--- config.mk ---
export PLATFORM = asap7
export DESIGN_NAME = mul_unit
export DESIGN_NICKNAME = d
export VERILOG_FILES = /design/src/rtl/mul_unit_pkg.sv /design/src/rtl/mul_unit_step.sv /design/src/rtl/mul_unit.sv
export SDC_FILE = /design/constraint.sdc
export NUM_CORES = 1
export LEC_CHECK = 0
export BUFFER_PORTS_ARGS = -buffer_cell BUFx3_ASAP7_75t_R
export CAP_MARGIN = 20
export CORE_ASPECT_RATIO = 1.1
export CORE_MARGIN = 1
export CORE_UTILIZATION = 60
export CORNER = TC
export DETAILED_ROUTE_END_ITERATION = 8
export GPL_TIMING_DRIVEN = 0
export PLACE_DENSITY = 0.81
export SYNTH_ARGS = -nofsm -noshare
export SYNTH_HDL_FRONTEND = slang
export SYNTH_SLANG_ARGS = --single-unit
--- constraint.sdc ---
# times in ps, capacitances in fF
create_clock -name clk -period 890 [get_ports clk]
set_input_delay 178 -clock clk [delete_from_list [all_inputs] [get_ports clk]]
set_output_delay 178 -clock clk [all_outputs]
set_load 2 [all_outputs]
--- src/rtl/mul_unit_pkg.sv ---
// Shared definitions for the iterative multiplier.
// Holds default widths, the iteration-count helpers and the control state encoding.
package mul_unit_pkg;

    localparam int unsigned REG_ADDRESS_SIZE_DEF = 5;
    localparam int unsigned REG_SIZE_DEF         = 32;
    localparam int unsigned STEP_BITS_DEF        = 2;

    // Number of shift-add iterations for a given operand width and radix.
    function automatic int unsigned iter_count(input int unsigned reg_size,
                                               input int unsigned step_bits);
        return reg_size / step_bits;
    endfunction

    // Counter width able to hold 0..iters-1 (at least one bit).
    function automatic int unsigned cnt_width(input int unsigned iters);
        return (iters > 1) ? $clog2(iters) : 1;
    endfunction

    localparam int unsigned N_ITER = iter_count(REG_SIZE_DEF, STEP_BITS_DEF);
    localparam int unsigned CNT_W  = cnt_width(N_ITER);

    typedef enum logic [1:0] {
        IDLE = 2'd0,
        BUSY = 2'd1,
        DONE = 2'd2
    } state_t;

endpackage

--- src/rtl/mul_unit_step.sv ---
// Combinational partial-product adder for one multiplier digit.
// Ports:
//   acc        current accumulator
//   mcand      multiplicand, already shifted to this digit's weight
//   digit      STEP_BITS-wide slice of the multiplier
//   acc_next_c acc + mcand * digit, truncated to REG_SIZE
module mul_unit_step #(
    parameter int unsigned REG_SIZE  = 32,
    parameter int unsigned STEP_BITS = 2
) (
    input  logic [REG_SIZE-1:0]  acc,
    input  logic [REG_SIZE-1:0]  mcand,
    input  logic [STEP_BITS-1:0] digit,
    output logic [REG_SIZE-1:0]  acc_next_c
);

    // Sum the shifted multiplicand once per set digit bit.
    always_comb begin
        acc_next_c = acc;
        for (int unsigned i = 0; i < STEP_BITS; i++) begin
            if (digit[i]) begin
                acc_next_c = acc_next_c + (mcand << i);
            end
        end
    end

endmodule

--- src/rtl/mul_unit.sv ---
// Iterative shift-add multiplier stage between decode and register write-back.
// Ports:
//   clk, reset     clock; asynchronous active-high reset
//   MUL_valid      decode issues a multiply (sampled only when idle)
//   MUL_operand1   multiplicand
//   MUL_operand2   multiplier
//   MUL_dest       destination register
//   MUL_w          instruction writes a register
//   MUL_wb_grant   write-back port accepts the result
//   MUL_stall      unit busy or holding an unwritten result
//   MUL_result     low REG_SIZE bits of the product
//   MUL_Wat        write-back register address
//   MUL_We         write-back request
module mul_unit
    import mul_unit_pkg::*;
#(
    parameter int unsigned REG_ADDRESS_SIZE = REG_ADDRESS_SIZE_DEF,
    parameter int unsigned REG_SIZE         = REG_SIZE_DEF,
    parameter int unsigned STEP_BITS        = STEP_BITS_DEF
) (
    input  logic                        clk,
    input  logic                        reset,
    input  logic                        MUL_valid,
    input  logic [REG_SIZE-1:0]         MUL_operand1,
    input  logic [REG_SIZE-1:0]         MUL_operand2,
    input  logic [REG_ADDRESS_SIZE-1:0] MUL_dest,
    input  logic                        MUL_w,
    input  logic                        MUL_wb_grant,
    output logic                        MUL_stall,
    output logic [REG_SIZE-1:0]         MUL_result,
    output logic [REG_ADDRESS_SIZE-1:0] MUL_Wat,
    output logic                        MUL_We
);

    localparam int unsigned ITERS = iter_count(REG_SIZE, STEP_BITS);
    localparam int unsigned CW    = cnt_width(ITERS);

    state_t                      state, state_n;
    logic [REG_SIZE-1:0]         acc, acc_n;
    logic [REG_SIZE-1:0]         mcand, mcand_n;
    logic [REG_SIZE-1:0]         mplier, mplier_n;
    logic [CW-1:0]               count, count_n;
    logic [REG_ADDRESS_SIZE-1:0] dest, dest_n;
    logic                        w, w_n;
    logic                        stall_q, stall_n;
    logic                        we_q, we_n;
    logic [REG_SIZE-1:0]         step_acc_c;

    mul_unit_step #(
        .REG_SIZE  (REG_SIZE),
        .STEP_BITS (STEP_BITS)
    ) u_step (
        .acc        (acc),
        .mcand      (mcand),
        .digit      (mplier[STEP_BITS-1:0]),
        .acc_next_c (step_acc_c)
    );

    // State and datapath registers.
    always_ff @(posedge clk or posedge reset) begin
        if (reset) begin
            state   <= IDLE;
            acc     <= '0;
            mcand   <= '0;
            mplier  <= '0;
            count   <= '0;
            dest    <= '0;
            w       <= 1'b0;
            stall_q <= 1'b0;
            we_q    <= 1'b0;
        end else begin
            state   <= state_n;
            acc     <= acc_n;
            mcand   <= mcand_n;
            mplier  <= mplier_n;
            count   <= count_n;
            dest    <= dest_n;
            w       <= w_n;
            stall_q <= stall_n;
            we_q    <= we_n;
        end
    end

    // Next-state, datapath update and registered-output precompute.
    always_comb begin
        state_n  = state;
        acc_n    = acc;
        mcand_n  = mcand;
        mplier_n = mplier;
        count_n  = count;
        dest_n   = dest;
        w_n      = w;

        case (state)
            IDLE: begin
                if (MUL_valid) begin
                    acc_n    = '0;
                    mcand_n  = MUL_operand1;
                    mplier_n = MUL_operand2;
                    count_n  = '0;
                    dest_n   = MUL_dest;
                    w_n      = MUL_w;
                    state_n  = BUSY;
                end
            end
            BUSY: begin
                acc_n    = step_acc_c;
                mcand_n  = mcand << STEP_BITS;
                mplier_n = mplier >> STEP_BITS;
                count_n  = count + CW'(1);
                if (count == CW'(ITERS - 1)) begin
                    state_n = DONE;
                end
            end
            DONE: begin
                // Ops that do not write retire after a single DONE cycle.
                if (MUL_wb_grant || !w) begin
                    state_n = IDLE;
                end
            end
            default: begin
                state_n = IDLE;
            end
        endcase

        // Outputs are registered copies of what the next state implies.
        stall_n = (state_n != IDLE);
        we_n    = (state_n == DONE) && w_n;
    end

    assign MUL_stall  = stall_q;
    assign MUL_We     = we_q;
    assign MUL_result = acc;
    assign MUL_Wat    = dest;

endmodule

After elaboration in Yosys (flattened, before gate mapping)
Index checks and enable logic that the tools add are counted.
{"block": "word_totals", "register_bits": 110, "out_inout_bits": 39}
{"block": "classes", "addsub": 3, "eq_ne": 5, "muxes": 16, "reduce_logical": 8}
{"operator": "case mux 32 bit (2 select lines)", "count": 3}
{"operator": "two-way mux 32 bit", "count": 5}
{"operator": "adder 32 bit", "count": 2}
{"operator": "case mux 4 bit (2 select lines)", "count": 1}
{"operator": "two-way mux 2 bit", "count": 3}
{"operator": "case mux 2 bit (3 select lines)", "count": 1}
{"operator": "adder 4 x 1 -> 4 bit (second input constant)", "count": 1}
{"operator": "equality test 2 bit (second input constant)", "count": 2}
{"operator": "equality test 4 bit (second input constant)", "count": 1}
{"operator": "two-way mux 4 bit", "count": 1}
{"operator": "AND reduction 2 bit", "count": 2}
{"operator": "nonzero test 2 bit", "count": 2}
{"operator": "equality test 2 x 1 -> 1 bit (second input constant)", "count": 1}
{"operator": "zero test 2 bit", "count": 1}
{"operator": "two-way mux 1 bit", "count": 2}
{"operator": "inequality test 2 bit (second input constant)", "count": 1}
{"operator": "logical AND 1 bit", "count": 1}
{"operator": "zero test 1 bit", "count": 1}
{"operator": "logical OR 1 bit", "count": 1}

Logic depth before layout (Yosys ltp)
Gate-level depths: netlist (run 1).
{"block": "logic_depth", "ltp_word": 6, "ltp_mapped": 21, "ltp_nobuf": 19}

Modules after synthesis
A second synthesis (run 1) with hierarchy kept.
{"block": "hier_totals", "cells_unflattened": 1608, "hier_area_um2": 193.200}
{"mod": "mul_unit_step", "n_inst": 1, "cells_per_inst": 1060, "area_per_inst_um2": 114.497}
{"mod": "mul_unit", "n_inst": 1, "cells_per_inst": 548, "area_per_inst_um2": 78.703}

Worst setup path before layout (run 1)
Ideal clock, no wire load.
{"block": "synth_path", "path_kind": "register to register", "start": "register mplier[0]", "end": "register acc[25] (netlist: MUL_result[25])", "setup_ps": 21.4, "arrival_ps": 710.9, "required_ps": 868.6, "path_slack_ps": 157.6, "path_stages_with_launch": 22, "n_path_buf": 4, "path_cell_list": "DFFASRHQNx1 > BUFx2 > BUFx2 > BUFx2 > BUFx2 > AND2x2 > AO21x1 > OR2x2 > FAx1 > AND2x2 > OR5x1 > AND5x1 > OA221x2 > OA31x2 > AO32x1 > AO21x1 > AO21x1 > AO21x2 > AO221x1 > XNOR2x1 > AND4x1 > AO221x1"}
{"block": "synth_between", "elab_chain_len": 4}
{"element": "from (decl)", "line_no": "mul_unit.sv:41", "rtl": "logic [REG_SIZE-1:0] mplier, mplier_n;"}
{"element": "from (signal assigned)", "line_no": "mul_unit.sv:75", "rtl": "mplier <= mplier_n;"}
{"element": "two-way mux 32 bit *", "line_no": "mul_unit_step.sv:21", "rtl": "if (digit[i]) begin"}
{"element": "adder 32 bit", "line_no": "mul_unit_step.sv:22", "rtl": "acc_next_c = acc_next_c + (mcand << i);"}
{"element": "two-way mux 32 bit *", "line_no": "mul_unit_step.sv:21"}
{"element": "case mux 32 bit (2 select lines) *", "line_no": "mul_unit.sv:94", "rtl": "case (state)"}
{"element": "to (signal assigned)", "line_no": "mul_unit.sv:73", "rtl": "acc <= acc_n;"}
{"element": "to (decl)", "line_no": "mul_unit.sv:39", "rtl": "logic [REG_SIZE-1:0] acc, acc_n;"}
Mark *: on every way between the ends. The rest lies on a longest branch, timed or not.
A chain may end at the register's enable or synchronous reset.

Final worst setup path (run 1)
Ends and elaborated chain as after synthesis.

==> metrics.yaml, run 1 <==
grt_overflow_total: 0
fin_ws_ps: 25.01
die_area_um2: 394.1
grt_pass1_vias: 14555
avgSynthCellArea_um2: 0.1242
wl_m3_um: 2675
cp_max_fo: 10
hold_viol: 0
synth_area_um2: 191.2
cp.arrival_ps: 923
yosysUniqueCellTypes: 49
finalSetupViolCount: 0
place.gp.congestion: 0.6976
synthTopCellsByArea: "DFFASRHQNx1, XNOR2x2, NAND2x1, OA211x2, AOI21x1"
viasPerCell: 8.578
synth_top_area_cell: "DFFASRHQNx1"
drt_iter0_drc: 509
cts_hold_buf: 0
clock_latency_ps: 77
cts_root_buf: "BUFx4"
end_kind: "flop"
post-route-drc-count: 0
yosys_warnings: 1
status: "finished clean"
finalCritPeriodShare: 0.9719
path_class: "reg -> reg"
initial_core_util: 0.6052
portBuffers: 112
grt_max_degree: 42
grt_pass1_wl_um: 7724
die_h_um: 20.72
clockBufferDepth: 2
r2r_slack_ps: 25
clock-sinks: 110
clock_skew_ps: 7.293
io_pins: 113
clkTransAtPathRegs_ps: 40
diodes: 0
nNetsFinal: 1850
ys_ff_latch: 110
tightestPinTransition_ps: 140.5
m4_length_um: 713
wl_m2_um: 1560
postCtsSetupBuffers: 0
track_usage: 0.1553
max_freq_mhz: 1156
area_growth_pct: 11.46
slew_headroom: 0.5609
yosysTopAreaCellShare: 0.2181
dp_hpwl_um: 4019
maxSlewViolCount: 0
rsz0062_at_grt: "false"
hold_class: "reg -> reg"
ys_seq_area_frac: 0.2181
cts-buffers-inserted: 9
die_w_um: 19.02
dp_slack_ps: 43.90
cap_violations: 0
netlist_instances: 1539
dr.pass1.iters: 4
fin_crit_ps: 865.0
rows: 69
drive_gt1_frac: 0.4145
tritoncts: "built"
start_kind: "flop"
crit_required_ps: 948
ys.flop_type: "DFFASRHQNx1"
top_layer: "M7"
wl_per_cell_um: 2.704
finalSetupTns_ps: 0
fp.coreArea_um2: 315.9
drt_wl_total_um: 5181
vias: 16436
ys_async_sr_fraction: 1.000
cts_resized: 0
cts-htree-levels: 3
final_antenna_net_count: 0
area by class of cell:
cell class,count,area (um^2)
clock inverters,6,1.414
multi-input cells,1212,135.8
tie cells,110,4.811
repair buffers,114,10.56
fillers,1730,102.8
well taps,138,4.024
flip-flops and latches,110,41.70
clock buffers,10,1.123
inverters,96,4.228
plain buffers,120,9.404
cells in the final DEF, fill, tap and decap left out, drive strengths merged, types with 6 or more instances in the layout:
cell type    n
AND2       101
AND3        38
AND4        25
AND5        18
AO21        81
AO22        11
AO221       24
AO31         6
AO32        22
AOI21       81
AOI211       9
AOI22        7
BUF        244
DFFASRHQN  110
INV         99
MAJ         23
NAND2      145
NAND3       10
NOR2        47
NOR3        13
OA21        57
OA211       98
OA22        16
OA31         7
OAI21       25
OAI22       16
OR2         61
OR3         58
OR4         68
OR5         16
TIEHI      110
XNOR2       86
XOR2        28
kinds of logic after synthesis:
group,Yosys count,synth area share
buffers and inverters,216,0.07115
xor gates and xnor gates,114,0.09639
AOI/OAI and AO/OA,472,0.2977
DFF,110,0.2181
other,1,0.0002288
and+or+nand+nor,600,0.2974
adders and majority gates,26,0.01899
worst paths after layout:
kind / endpoint / cells past startpoint / start
worst min-delay path: mplier[22] / 1 / mplier[22]
worst max-delay path: MUL_result[25] / 21 / mplier[0]
worst max register to register: MUL_result[25] / 21 / mplier[0]
min in group asynchronous: mplier[22] / 2 / reset
worst min register to register: mplier[22] / 1 / mplier[22]
max in group asynchronous: mcand[23] / 3 / reset
flip-flops by register name (all words and copies together) (netlist names):
| name | cells |
|---|---|
| MUL_result | 32 |
| mcand | 32 |
| mplier | 32 |
| w | 1 |
| state | 2 |
| MUL_We | 1 |
| count | 4 |
| MUL_stall | 1 |
| MUL_Wat | 5 |
worst max-delay path: stages, from the launching register on:
cell and delay [ps]:
DFFASRHQNx1 91, BUFx2 56, BUFx2 51, BUFx2 51
BUFx2 57, AND2x2 32, AO21x1 19, OR2x2 23
FAx1 28, AND2x2 36, OR5x1 46, AND5x1 30
OA221x2 40, OA31x2 27, AO32x1 37, AO21x1 31
AO21x1 34, AO21x2 41, AO221x1 37, XNOR2x1 17
AND4x1 33, AO221x1 22
Yosys cell counts (all sizes together) (10+ instances only):
| library cell | count |
|---|---|
| NOR2 | 47 |
| OAI22 | 16 |
| OR5 | 16 |
| OA21 | 57 |
| OR4 | 68 |
| AO21 | 81 |
| OAI21 | 25 |
| NAND2 | 145 |
| BUF | 120 |
| AO221 | 24 |
| AND3 | 38 |
| XNOR2 | 86 |
| AND2 | 101 |
| NAND3 | 10 |
| MAJ | 23 |
| NOR3 | 13 |
| XOR2 | 28 |
| OR3 | 58 |
| OA22 | 16 |
| OA211 | 98 |
| AO22 | 11 |
| DFFASRHQN | 110 |
| AOI21 | 81 |
| AND4 | 25 |
| AO32 | 22 |
| OR2 | 61 |
| INV | 96 |
| AND5 | 18 |
stage by stage:
stage                     cell area, um^2  cells  utilization  hold WS (ps)
after floorplan                     196.0   1648            -         55.05
after global placement              209.8   1898       0.6641         56.35
after detailed placement            210.6   1900       0.6666         57.05
after CTS                           213.1   1916       0.6746         54.88
after global routing                213.1   1916       0.6746         54.82
final                               213.1   1916       0.6746         54.51
layer usage:
metal	global-route usage	vias up
M3	0.3391	1460
M6	0.001116	4
M5	0.04706	13
M2	0.3278	8846
M7	0.0008529	-
M4	0.03826	184
M1	-	5929
Power of run 1 is not shown: default switching activity piles up to over one toggle a cycle in this logic, so the estimate is an artifact.
==> run 2: changes to the inputs <==
--- a/config.mk
+++ b/config.mk
@@ -13,7 +13,7 @@
 export CORNER = TC
 export DETAILED_ROUTE_END_ITERATION = 8
 export GPL_TIMING_DRIVEN = 0
-export PLACE_DENSITY = 0.81
+export PLACE_DENSITY_LB_ADDON = 0.15
 export SYNTH_ARGS = -nofsm -noshare
 export SYNTH_HDL_FRONTEND = slang
 export SYNTH_SLANG_ARGS = --single-unit
==> metrics.yaml, run 2 (synthesis gave the netlist of run 1 again) <==
max_freq_mhz: 1161  # was 1156 MHz
grt_overflow_total: 0  # unchanged
fin_area_um2: 212.9  # was 213.1 um^2
end_kind: "flop"  # unchanged
clockBufferDepth: 2  # unchanged
dp_hpwl_um: 4102  # was 4019 um
cts_root_buf: "BUFx4"  # unchanged
cts_resized: 0  # unchanged
grt_max_degree: 32  # was 42
nNetsFinal: 1851  # was 1850
cap_violations: 0  # unchanged
io_pins: 113  # unchanged
path_class: "reg -> reg"  # unchanged
wl_m3_um: 2712  # was 2675 um
finalSetupViolCount: 0  # unchanged
area_growth_pct: 11.35  # was 11.46%
clock_skew_ps: 8.853  # was 7.293 ps
rows: 69  # unchanged
clkTransAtPathRegs_ps: 37  # was 40 ps
clock_latency_ps: 79  # was 77 ps
postCtsSetupBuffers: 0  # unchanged
diodes: 0  # unchanged
status: "finished clean"  # unchanged
tritoncts: "built"  # unchanged
finalCritPeriodShare: 0.9678  # was 0.9719
final_antenna_net_count: 0  # unchanged
drt_iter0_drc: 553  # was 509
grt_pass1_vias: 14775  # was 14555
cp_max_fo: 10  # unchanged
cts_hold_buf: 0  # unchanged
crit_required_ps: 950  # was 948 ps
wl_m2_um: 1632  # was 1560 um
post-route-drc-count: 0  # unchanged
die_w_um: 19.02  # unchanged
top_layer: "M7"  # unchanged
die_area_um2: 394.1  # unchanged
hold_viol: 0  # unchanged
dpl_cell_area_um2: 210.8  # was 210.6 um^2
slew_headroom: 0.5732  # was 0.5609
nFillCells: 1822  # was 1730
drt_wl_total_um: 5236  # was 5181 um
clock-sinks: 110  # unchanged
viasPerCell: 8.499  # was 8.578
maxSlewViolCount: 0  # unchanged
fp.coreArea_um2: 315.9  # unchanged
vias: 16292  # was 16436
start_kind: "flop"  # unchanged
m4_length_um: 661  # was 713 um
track_usage: 0.1584  # was 0.1553
fin_crit_ps: 861.3  # was 865.0 ps
rsz0062_at_grt: "false"  # unchanged
initial_core_util: 0.6052  # unchanged
hold_class: "reg -> reg"  # unchanged
mostFrequentLayoutCells: "NAND2x1, BUFx3, DFFASRHQNx1, TIEHIx1, BUFx2"  # unchanged
die_h_um: 20.72  # unchanged
dr.pass1.iters: 4  # unchanged
tightestPinTransition_ps: 136.6  # was 140.5 ps
grt_pass1_wl_um: 7836  # was 7724 um
place.gp.congestion: 0.6769  # was 0.6976
final_common_cell: "NAND2x1"  # unchanged
finalSetupTns_ps: 0  # unchanged
drive_gt1_frac: 0.4148  # was 0.4145
wl_per_cell_um: 2.731  # was 2.704 um
cts-htree-levels: 3  # unchanged
portBuffers: 112  # unchanged
cts-buffers-inserted: 9  # unchanged
cp.arrival_ps: 921  # was 923 ps
==> run 2: changes by cell type in the layout (fill, tap and decap cells not counted), sizes merged <==
cell / previous run / this run
CKINVDC: 3 / 2
BUF: 244 / 245
INV: 99 / 100
==> run 2: final cells by class <==
| type | count | area, um^2 | area share |
|---|---|---|---|
| tap | 138 | 4.024 | 0.01890 |
| sequential | 110 | 41.70 | 0.1959 |
| clock buffer | 10 | 0.9914 | 0.004657 |
| clock inverter | 6 | 1.123 | 0.005274 |
| buffer | 120 | 9.404 | 0.04417 |
| tie | 110 | 4.811 | 0.02260 |
| inverter | 96 | 4.228 | 0.01986 |
| timing repair buffer | 115 | 10.76 | 0.05054 |
| multi-input combinational | 1212 | 135.8 | 0.6381 |
==> run 2: stage by stage <==
stage | cells | utilization | hold slack (ps) | setup WS, ps
finish | 1917 | 0.6739 | 54.76 | 28.68
global route | 1917 | 0.6739 | 56.45 | 9.880
CTS | 1917 | 0.6739 | 54.99 | 32.17
detailed placement | 1901 | 0.6672 | 57.02 | 37.21
global placement | 1898 | 0.6641 | 56.26 | 43.21
floorplan | 1648 | - | 55.05 | 157.6
==> run 2: path summary, 6_finish.rpt <==
kind                            start             end  slack [ps]  cells past startpoint
max in group asynchronous       reset       mcand[17]         693                      3
hold reg to reg            mplier[21]      mplier[21]          55                      1
setup reg to reg            mplier[0]  MUL_result[25]          29                     21
setup / recovery            mplier[0]  MUL_result[25]          29                     21
hold / removal             mplier[21]      mplier[21]          55                      1
min in group asynchronous       reset      mplier[22]         109                      2
==> run 2: worst max-delay path, cell delays in order (launching register included) <==
cell and delay [ps]:
DFFASRHQNx1 90, BUFx2 54, BUFx2 50, BUFx2 52, BUFx2 55, AND2x2 32, AO21x1 20, OR2x2 23
FAx1 29, AND2x2 36, OR5x1 47, AND5x1 31, OA221x2 40, OA31x2 27, AO32x1 37, AO21x1 31
AO21x1 34, AO21x2 40, AO221x1 37, XNOR2x1 18, AND4x1 33, AO221x1 22
==> run 2: routing by layer <==
| layer | GRT usage | vias to the layer above |
|---|---|---|
| M3 | 0.3474 | 1304 |
| M6 | 0.001116 | 2 |
| M4 | 0.03569 | 168 |
| M5 | 0.04634 | 8 |
| M2 | 0.3368 | 8882 |
| M1 | - | 5928 |
| M7 | 0.0007107 | - |
Power of run 2 is left out for the same reason.
==> run 3: changes to the inputs <==
--- a/config.mk
+++ b/config.mk
@@ -5,7 +5,7 @@
 export SDC_FILE = /design/constraint.sdc
 export NUM_CORES = 1
 export LEC_CHECK = 0
-export BUFFER_PORTS_ARGS = -buffer_cell BUFx3_ASAP7_75t_R
+export BUFFER_PORTS_ARGS = -buffer_cell BUFx2_ASAP7_75t_R
 export CAP_MARGIN = 20
 export CORE_ASPECT_RATIO = 1.1
 export CORE_MARGIN = 1
==> metrics.yaml, run 3 (synthesis gave the netlist of run 1 again) <==
die_area_um2: 394.1  # unchanged
track_usage: 0.1565  # was 0.1584
dp_slack_ps: 36.40  # was 37.21 ps
final_common_cell: "BUFx2"  # was NAND2x1
dp.cells: 1900  # was 1901
slew_headroom: 0.5618  # was 0.5732
hold_viol: 0  # unchanged
finalSetupTns_ps: 0  # unchanged
grt_pass1_wl_um: 7741  # was 7836 um
startpoint: "mplier[0]"  # unchanged
end_kind: "flop"  # unchanged
min-delay-start: "mplier[16]"  # was mplier[21]
m4_length_um: 672  # was 661 um
cts-htree-levels: 3  # unchanged
finalSetupViolCount: 0  # unchanged
tritoncts: "built"  # unchanged
nNetsFinal: 1850  # was 1851
dr.pass1.iters: 6  # was 4
tightestPinTransition_ps: 140.2  # was 136.6 ps
rsz0062_at_grt: "false"  # unchanged
dpl_cell_area_um2: 209.0  # was 210.8 um^2
clock_latency_ps: 76  # was 79 ps
hold_class: "reg -> reg"  # unchanged
cts_resized: 0  # unchanged
mostFrequentLayoutCells: "BUFx2, NAND2x1, DFFASRHQNx1, TIEHIx1, AND2x2"  # was NAND2x1, BUFx3, DFFASRHQNx1, TIEHIx1, BUFx2
postCtsSetupBuffers: 0  # unchanged
clkTransAtPathRegs_ps: 35  # was 37 ps
fin_ws_ps: 24.59  # was 28.68 ps
post-route-drc-count: 0  # unchanged
wl_m3_um: 2717  # was 2712 um
fp.coreArea_um2: 315.9  # unchanged
cts_root_buf: "BUFx4"  # unchanged
nFillCells: 1771  # was 1822
initial_core_util: 0.6052  # unchanged
rows: 69  # unchanged
maxSlewViolCount: 0  # unchanged
die_w_um: 19.02  # unchanged
crit_required_ps: 948  # was 950 ps
cts_hold_buf: 0  # unchanged
place.gp.congestion: 0.6856  # was 0.6769
wl_m2_um: 1638  # was 1632 um
status: "finished clean"  # unchanged
drt_iter0_drc: 636  # was 553
cts-buffers-inserted: 9  # unchanged
diodes: 0  # unchanged
final_antenna_net_count: 0  # unchanged
finalCritPeriodShare: 0.9724  # was 0.9678
fin_crit_ps: 865.4  # was 861.3 ps
path_class: "reg -> reg"  # unchanged
grt_overflow_total: 0  # unchanged
vias: 16445  # was 16292
clockBufferDepth: 2  # unchanged
grt_pass1_vias: 14405  # was 14775
drt_wl_total_um: 5204  # was 5236 um
r2r-start: "mplier[0]"  # unchanged
clock_skew_ps: 8.923  # was 8.853 ps
r2r_slack_ps: 25  # was 29 ps
io_pins: 113  # unchanged
max_freq_mhz: 1156  # was 1161 MHz
fin_area_um2: 211.2  # was 212.9 um^2
portBuffers: 112  # unchanged
cap_violations: 0  # unchanged
layout.cells.non_filler: 1916  # was 1917
drive_gt1_frac: 0.4145  # was 0.4148
area_growth_pct: 10.46  # was 11.35%
die_h_um: 20.72  # unchanged
wl_per_cell_um: 2.716  # was 2.731 um
clock-sinks: 110  # unchanged
viasPerCell: 8.583  # was 8.499
cp.arrival_ps: 924  # was 921 ps
start_kind: "flop"  # unchanged
grt_max_degree: 43  # was 32
cp_max_fo: 10  # unchanged
dp_hpwl_um: 4053  # was 4102 um
run 3: cell count changes in the layout (fill, tap and decap cells not counted), moves of 2 or more:
cell,before,now
BUFx2,102,214
BUFx3,123,11
BUFx16f,3,0
BUFx24,0,2
run 3: critical path, stage by stage (launching register included):
cell         delay (ps)
DFFASRHQNx1          89
BUFx2                55
BUFx2                53
BUFx2                52
BUFx2                56
AND2x2               33
AO21x1               19
OR2x2                23
FAx1                 28
AND2x2               36
OR5x1                48
AND5x1               32
OA221x2              41
OA31x2               26
AO32x1               37
AO21x1               30
AO21x1               34
AO21x2               40
AO221x1              37
XNOR2x1              18
AND4x1               32
AO221x1              21
run 3: layer usage:
layer / track usage / up-vias / part of all wire
M7: 0 / - / 0
M6: 0 / 0 / 0.00096
M5: 0.03974 / 8 / 0.033
M4: 0.03410 / 161 / 0.13
M3: 0.3460 / 1330 / 0.52
M2: 0.3371 / 9020 / 0.31
M1: - / 5926 / -
run 3: path summary, 6_finish.rpt:
kind,to,depth (start not counted)
max in group asynchronous,mcand[18],4
min,mplier[16],1
min in group asynchronous,mplier[24],2
min reg2reg,mplier[16],1
max reg2reg,MUL_result[25],21
max,MUL_result[25],21
run 3: through the flow:
| stage | utilization | hold slack (ps) |
|---|---|---|
| final | 0.6686 | 54.76 |
| after global routing | 0.6686 | 55.32 |
| after floorplan | - | 55.05 |
| after CTS | 0.6686 | 55.05 |
| after global placement | 0.6589 | 56.30 |
| after detailed placement | 0.6618 | 57.06 |
run 3: final cells by class:
cell class | instances | area, um^2 | area share
clock inverters | 6 | 1.152 | 0.005454
tie cells | 110 | 4.811 | 0.02278
plain buffers | 120 | 9.404 | 0.04453
flip-flops and latches | 110 | 41.70 | 0.1974
well taps | 138 | 4.024 | 0.01905
multi-input cells | 1212 | 135.8 | 0.6432
repair buffers | 114 | 9.040 | 0.04280
clock buffers | 10 | 0.9914 | 0.004695
inverters | 96 | 4.228 | 0.02002
Power of run 3 is left out for the same reason.
